## src/rtl/oscope_capture_reader_if.sv

```systemverilog
// Valid/ready byte stream from the capture reader to the host-link side.
// The master drives data/valid/last; the slave drives ready.
interface oscope_capture_reader_if #(
    parameter int DW = 8
);
    logic [DW-1:0] m_data;
    logic          m_valid;
    logic          m_ready;
    logic          m_last;

    modport master (
        output m_data,
        output m_valid,
        output m_last,
        input  m_ready
    );

    modport slave (
        input  m_data,
        input  m_valid,
        input  m_last,
        output m_ready
    );
endinterface

```

## src/rtl/oscope_capture_reader.sv

```systemverilog
// Capture readout: after a capture, drains DLEN samples from the sample
// FIFO and streams a trigger-status header followed by the samples.
module oscope_capture_reader #(
    parameter int DLEN = 1000,
    parameter int DW   = 8
) (
    input  logic                     clk,
    input  logic                     rst,
    input  logic                     start_i,
    input  logic                     abort_i,
    input  logic                     trigger_flag_i,
    input  logic                     fifo_empty_i,
    input  logic [DW-1:0]            fifo_rdata_i,
    output logic                     fifo_rd_o,
    oscope_capture_reader_if.master  m,
    output logic                     busy_o,
    output logic                     done_o
);
    localparam int CW = (DLEN > 1) ? $clog2(DLEN) : 1;
    localparam logic [CW-1:0] LAST_IDX = CW'(DLEN - 1);

    localparam logic [2:0] S_IDLE  = 3'd0;
    localparam logic [2:0] S_HDR   = 3'd1;
    localparam logic [2:0] S_FETCH = 3'd2;
    localparam logic [2:0] S_LOAD  = 3'd3;
    localparam logic [2:0] S_SEND  = 3'd4;

    logic [2:0]    state_q, state_d;
    logic [CW-1:0] cnt_q,   cnt_d;
    logic          trig_q,  trig_d;
    logic [DW-1:0] data_q,  data_d;
    logic          valid_q, valid_d;
    logic          last_q,  last_d;
    logic          done_q,  done_d;
    logic          hs;

    assign hs = valid_q && m.m_ready;

    // Next-state logic; abort from any active state returns straight to idle
    always_comb begin
        state_d = state_q;
        cnt_d   = cnt_q;
        trig_d  = trig_q;
        data_d  = data_q;
        valid_d = valid_q;
        last_d  = last_q;
        done_d  = 1'b0;
        if (state_q != S_IDLE && abort_i) begin
            state_d = S_IDLE;
            valid_d = 1'b0;
            last_d  = 1'b0;
        end else begin
            unique case (state_q)
                S_IDLE: begin
                    if (start_i && !abort_i) begin
                        state_d = S_HDR;
                        trig_d  = trigger_flag_i;
                        cnt_d   = '0;
                        valid_d = 1'b1;
                        last_d  = 1'b0;
                        data_d  = {{(DW-1){1'b1}}, trigger_flag_i};
                    end
                end
                S_HDR: begin
                    data_d = {{(DW-1){1'b1}}, trig_q};
                    if (hs) begin
                        state_d = S_FETCH;
                        valid_d = 1'b0;
                    end
                end
                S_FETCH: begin
                    if (!fifo_empty_i) begin
                        state_d = S_LOAD;
                    end
                end
                S_LOAD: begin
                    data_d  = fifo_rdata_i;
                    valid_d = 1'b1;
                    last_d  = (cnt_q == LAST_IDX);
                    state_d = S_SEND;
                end
                S_SEND: begin
                    if (hs) begin
                        valid_d = 1'b0;
                        last_d  = 1'b0;
                        if (last_q) begin
                            state_d = S_IDLE;
                            done_d  = 1'b1;
                        end else begin
                            cnt_d   = cnt_q + 1'b1;
                            state_d = S_FETCH;
                        end
                    end
                end
                default: begin
                    state_d = S_IDLE;
                    valid_d = 1'b0;
                    last_d  = 1'b0;
                end
            endcase
        end
    end

    // State and registered stream outputs
    always_ff @(posedge clk or posedge rst) begin
        if (rst) begin
            state_q <= S_IDLE;
            cnt_q   <= '0;
            trig_q  <= 1'b0;
            data_q  <= '0;
            valid_q <= 1'b0;
            last_q  <= 1'b0;
            done_q  <= 1'b0;
        end else begin
            state_q <= state_d;
            cnt_q   <= cnt_d;
            trig_q  <= trig_d;
            data_q  <= data_d;
            valid_q <= valid_d;
            last_q  <= last_d;
            done_q  <= done_d;
        end
    end

    // Read strobe is suppressed on abort so no FIFO word is lost silently
    assign fifo_rd_o = (state_q == S_FETCH) && !fifo_empty_i && !abort_i;
    assign busy_o    = (state_q != S_IDLE);
    assign done_o    = done_q;
    assign m.m_data  = data_q;
    assign m.m_valid = valid_q;
    assign m.m_last  = last_q;
endmodule

```

## src/flat_wrapper.sv

```systemverilog
// flat-port wrapper written by rule: the top's interface ports become plain ports
module oscope_capture_reader_flat 
#(
    parameter int DLEN = 1000,
    parameter int DW   = 8
)
  (clk, rst, start_i, abort_i, trigger_flag_i, fifo_empty_i, fifo_rdata_i, fifo_rd_o, busy_o, done_o, m_m_data, m_m_valid, m_m_last, m_m_ready);
  oscope_capture_reader_if #(.DW(DW)) m_i ();
  input  logic clk;
  input  logic rst;
  input  logic start_i;
  input  logic abort_i;
  input  logic trigger_flag_i;
  input  logic fifo_empty_i;
  input  logic [DW-1:0] fifo_rdata_i;
  output logic fifo_rd_o;
  output logic busy_o;
  output logic done_o;
  output wire logic [$bits(m_i.m_data)-1:0] m_m_data;
  output wire logic [$bits(m_i.m_valid)-1:0] m_m_valid;
  output wire logic [$bits(m_i.m_last)-1:0] m_m_last;
  input wire logic [$bits(m_i.m_ready)-1:0] m_m_ready;
  assign m_m_data = m_i.m_data;
  assign m_m_valid = m_i.m_valid;
  assign m_m_last = m_i.m_last;
  assign m_i.m_ready = m_m_ready;
  oscope_capture_reader #(.DLEN(DLEN), .DW(DW)) u_core (.clk(clk), .rst(rst), .start_i(start_i), .abort_i(abort_i), .trigger_flag_i(trigger_flag_i), .fifo_empty_i(fifo_empty_i), .fifo_rdata_i(fifo_rdata_i), .fifo_rd_o(fifo_rd_o), .m(m_i), .busy_o(busy_o), .done_o(done_o));
endmodule
```

## config.mk

```make
export PLATFORM = ihp-sg13g2
export DESIGN_NAME = oscope_capture_reader_flat
export DESIGN_NICKNAME = d
export VERILOG_FILES = /design/src/rtl/oscope_capture_reader_if.sv /design/src/rtl/oscope_capture_reader.sv /design/src/flat_wrapper.sv
export SDC_FILE = /design/constraint.sdc
export NUM_CORES = 1
export LEC_CHECK = 0
export BUFFER_PORTS_ARGS = -buffer_cell sg13g2_buf_1
export CORE_MARGIN = 18
export CORE_UTILIZATION = 35
export CTS_CLUSTER_SIZE = 8
export DETAILED_ROUTE_END_ITERATION = 7
export GPL_TIMING_DRIVEN = 1
export SLEW_MARGIN = 20
export SYNTH_ARGS = -nofsm -noshare
export SYNTH_HDL_FRONTEND = slang
export SYNTH_SLANG_ARGS = --single-unit
```

## constraint.sdc

```tcl
create_clock -name clk -period 2.1 [get_ports clk]
set_input_delay 0 -clock clk [delete_from_list [all_inputs] [get_ports clk]]
set_output_delay 0 -clock clk [all_outputs]
set_load 0.005 [all_outputs]
```

Yosys cells after proc, flatten, opt, wreduce, memory -nomap -nowiden
Index checks and enable logic that the tools add are counted.
Word-level totals
  memory bits (writable): 0
  register bits after elaboration: 25
  memories: 0
  output and inout port bits: 13
  input bits: 15
  memory bits (read-only): 0
  latch bits: 0
Operators by class
  $lt $le $gt $ge: 0
  reductions and logical operators: 19
  bitwise operators: 1
  equal/unequal tests: 15
  $mul: 0
  add/sub/neg operators: 1
  mux-type cells: 24
  shifts and indexed selects: 0
  divide/modulo/power cells: 0
Operators by type and width (number)
  $mux W10: 3
  $pmux W8 S3: 1
  $pmux W10 S2: 1
  $mux W3: 5
  $pmux W3 S5: 1
  $ne A3 B1 Y1 const B: 4
  $reduce_and A3 Y1: 4
  $add A10 B1 Y10 const B: 1
  $eq A10 B10 Y1 const B: 1
  $mux W1: 9
  $mux W8: 1
  $ne A2 B1 Y1 const B: 4
  $pmux W1 S4: 2
  $eq A3 B2 Y1 const B: 2
  $reduce_bool A3 Y1: 2
  $logic_and A1 B1 Y1: 5
  $reduce_and A5 Y1: 1
  $reduce_and A4 Y1: 1
  $reduce_or A2 Y1: 2
  $eq A3 B1 Y1 const B: 1
  $eq A3 B3 Y1 const B: 1
  $logic_not A3 Y1: 1
  $ne A3 B2 Y1 const B: 1
  $logic_not A1 Y1: 2
  4 further kinds: 4

Depth between registers and ports, before layout
  depth in word-level cells: 5
  depth in mapped cells: 7
  gate-level depth less buffers: 4

Worst setup path before layout
No wires, ideal clock.
  kind: reg2reg
  start: reg u_core.state_q[2]
  end: reg u_core.cnt_q[5]
  data required time: 1971 ps
  arrival: 835 ps
  library setup time: 129 ps
  path slack: 1136 ps
  stages on the path, launching flop included: 6
  buffers on the path: 1
  cell sequence: dfrbpq_1 buf_8 nand2b_1 nor4_1 nand4_1 o21ai_1
On the way
  longest elaborated chain between the ends: 4
  elaborated cells between the ends (all ways): 11
  those cells by class: eq/ne (4); mux (1); bitwise (1); reduce/logical (5)
RTL lines
  start, declared: line oscope_capture_reader.sv:28  | logic [2:0] state_q, state_d;
  start signal, assigned: line oscope_capture_reader.sv:115  | state_q <= state_d;
  parallel branches: the longest is 4 deep, another holds $reduce_and A5 Y1
  end signal, assigned: line oscope_capture_reader.sv:116  | cnt_q <= cnt_d;
  end, declared: line oscope_capture_reader.sv:29  | logic [CW-1:0] cnt_q, cnt_d;
Parallel ways; which one is timed is not known.
A chain may end at the register's enable or synchronous reset.

Worst setup path after layout
  start: reg u_core.state_q[2]
  end: reg u_core.cnt_q[2]
The elaborated chain is that of the path after synthesis.

==> impl_metrics.csv <==
group,metric,value,unit
status,run_status,"complete, no violations",
timing,post-route-period-util,66.30,%
floorplanning,die_w,123.4,um
timing,tightest_slew,0.3909,ns
clocking,cts.repair.resized,0,
critical_path,start_kind,"register",
detailed_routing,drt-wirelength-per-cell,23.15,um
detailed_routing,drt.antenna.violating_nets,0,
yosys,syn-mean-instance-area,15.53,um2
critical_path,path_delay_family,"compound AO/OA/AOI/OAI gates",
global_route,grt_ovf,0,
power,leakage,271.4,nW
timing,final-max-slew-violation-count,0,
finish,most_frequent_standard_cell_in_the_layout_excluding_fill_and_tap_cells,"sg13g2_buf_1",
finish,areaGrowthSynthToFinish,14.06,%
global_route,first_global_vias,1466,
clocking,cts.sink_count,25,
critical_path,cp_data_required_time,2.17,ns
finish,stdcell_area,3046,um2
floorplanning,rows,22,
yosys,ys_seq_elements,25,
yosys,yosysWarningCount,1,
timing,timing.fmax,0.7182,GHz
finish,drive_above_1_share,4.128,%
clocking,cts-root-buf,"sg13g2_buf_4",
floorplanning,coreArea,7225,um2
power,power.density_cell_area,439.0,nW/um2
finish,fillCellCount,459,
yosys,post_synth_inst_count,172,
detailed_routing,remaining_drc_errors,0,
clocking,clk-insertion-delay-late,0.19,ns
global_route,grt_pass1_wl,8604,um
clocking,cts_tree,"built",
clocking,worst_setup_hold_path_clk_slew,0.05,ns
floorplanning,taps,0,
global_route,grt_start_max_net_pins,9,
yosys,synth_area,2671,um2
placed_design,place_congestion,0.4899,
critical_path,cp.arrival,1.47,ns
global_route,antenna_found_initial,0,
detailed_routing,first_pass_iters,4,
yosys,ys_seq_area_share,45.86,%
critical_path,worst-path-buf-inv,2,
clocking,clock_path_buffers,2,
detailed_routing,avgViaCountPerCell,6.142,
timing,max_fanout_violation_count,0,
timing,timing.setup.tns,0,ns
global_route,groute.usage.overall,4.836,%
min_path,min_path_type,"in2reg",
timing,max_slew_margin,84.41,%
placed_design,hpwlAfterDp,3855,um
run,timing.max_cap.violations,0,
timing,final-hold-violation-count,0,
detailed_routing,route.vias.total,1339,
placed_design,placement.io_buffers,27,
critical_path,timing.critical_path.fanout_max,8,
timing,total_of_endpoints_with_negative_setup_slack_in_the_final_report,0,
timing,worst_hold_slack,0.005175,ns
detailed_routing,total_routed_wirelength,5046,um
floorplanning,fp.dieH,123.4,um
detailed_routing,drt_iter0_drc,76,
clocking,numCtsBuffers,5,
critical_path,critPathSlowestCell,"sg13g2_o21ai_1",
finish,finalNetCount,232,
critical_path,critical-path-max-stage-delay,0.35,ns
timing,period_needed,1.392,ns
power,vdd.ir_drop.worst,3.023,mV
placed_design,detailed_place.area,2843,um2
floorplanning,io_pins,28,
clocking,cts_max_level,2,
yosys,synth_cell_type_count,31,
floorplanning,effective_utilization_at_floorplan,36.97,%
floorplanning,fp.dieArea,15220,um2
critical_path,setup.worst_path.end_class,"register",
finish,most_frequent_cells_in_the_layout,"40 x sg13g2_buf_1, 25 x sg13g2_dfrbpq_1, 21 x sg13g2_inv_1",
critical_path,critical_path_cell_sequence,"buf_1 -> inv_1 -> o21ai_1 -> nand4_1 -> mux2_1",
timing,timing.clock.skew,0.003887,ns
timing,rsz0062_at_grt,"no",
yosys,synthesis.nets,187,
critical_path,path_class,"reg2reg",
finish,diodes,0,
-- final cells by class --
type / count / area, um2 / area share, %
timing repair buffer: 47 / 404.6 / 13.28
inverter: 18 / 97.98 / 3.216
sequential: 25 / 1225 / 40.20
multi-input combinational: 120 / 1230 / 40.38
clock inverter: 3 / 16.33 / 0.5360
clock buffer: 5 / 72.58 / 2.382
-- stage by stage --
step,utilization (%),setup WS [ns],total power [W],std cells
final,42.16,0.7076,0.001337,218
after global routing,42.16,0.6097,0.001426,218
after CTS,41.94,0.7456,0.001347,217
after detailed placement,39.35,0.7762,0.001143,203
after global placement,39.35,0.8377,0.001138,203
after floorplan,-,1.136,0.001064,172
-- registers in the layout (all words and copies together) (netlist names) --
| name | count |
|---|---|
| u_core.cnt_q | 10 |
| u_core.m.m_data | 8 |
| u_core.state_q | 3 |
| u_core.done_o | 1 |
| u_core.m.m_last | 1 |
| u_core.m.m_valid | 1 |
| u_core.trig_q | 1 |
-- logic make-up after synthesis --
family,share of synthesized area (%)
xor gates and xnor gates,0.5435
AOI/OAI and AO/OA,14.06
and+or+nand+nor,28.74
muxes,2.718
DFF,45.86
buffers and inverters,8.085
-- final timing paths --
kind,to,start,slack [ns],cells past startpoint
setup / recovery,u_core.cnt_q[2]$_DFFE_PP0P_,u_core.state_q[2]$_DFFE_PP0P_,0.71,5
hold / removal,u_core.m.m_data[6]$_DFFE_PP0P_,fifo_rdata_i[6],0.005,3
setup reg to reg,u_core.cnt_q[2]$_DFFE_PP0P_,u_core.state_q[2]$_DFFE_PP0P_,0.71,5
hold reg to reg,u_core.m.m_data[7]$_DFFE_PP0P_,u_core.m.m_data[7]$_DFFE_PP0P_,0.29,2
max in group asynchronous,u_core.cnt_q[4]$_DFFE_PP0P_,rst,1.48,4
min in group asynchronous,u_core.m.m_data[3]$_DFFE_PP0P_,rst,0.08,2
-- layer usage --
metal   up-vias  routed length (um)  GRT usage [%]  part of all wire (%)
Metal5        -                   0              0                     0
Metal2      615                2486          11.37                    49
Metal1      716                   -              -                     -
Metal4        0                  41        0.06112                  0.81
Metal3        8                2519          8.284                    50
-- worst reg2reg max path, delay by kind of cell, from the launching register on --
| family | cells | stage delay, ns |
|---|---|---|
| compound gates | 1 | 0.35 |
| flops | 1 | 0.24 |
| mux | 1 | 0.17 |
| buf+inv | 2 | 0.31 |
| simple gates | 1 | 0.21 |
-- synthesized netlist by cell type, drive strengths merged --
cell | n | area share, %
a21o | 7 | 3.3
a21oi | 13 | 4.4
a221oi | 3 | 1.6
a22oi | 4 | 1.6
and2 | 3 | 1.0
and3 | 2 | 0.95
and4 | 1 | 0.54
buf | 9 | 4.4
dfrbpq | 25 | 46
inv | 18 | 3.7
mux2 | 4 | 2.7
nand2 | 9 | 2.6
nand2b | 7 | 2.4
nand3 | 11 | 3.7
nand3b | 3 | 1.4
nand4 | 5 | 2.0
nor2 | 7 | 2.2
nor2b | 7 | 2.4
nor3 | 14 | 5.0
nor4 | 3 | 1.2
o21ai | 9 | 3.1
or2 | 2 | 0.68
or3 | 2 | 0.95
or4 | 3 | 1.6
xor2 | 1 | 0.54
-- power by group --
part           switching, W  internal, W
sequential        0.0000377     0.000745
clock              0.000105    0.0000924
combinational      0.000209     0.000148
-- what timing repair did --
| item | in CTS | in global routing |
|---|---|---|
| endpoints found under the hold margin | 6 | 1 |
| hold buffers | 6 | 1 |
| setup buffers | 0 | 0 |
No activity file was read; power rests on OpenSTA's default activity.
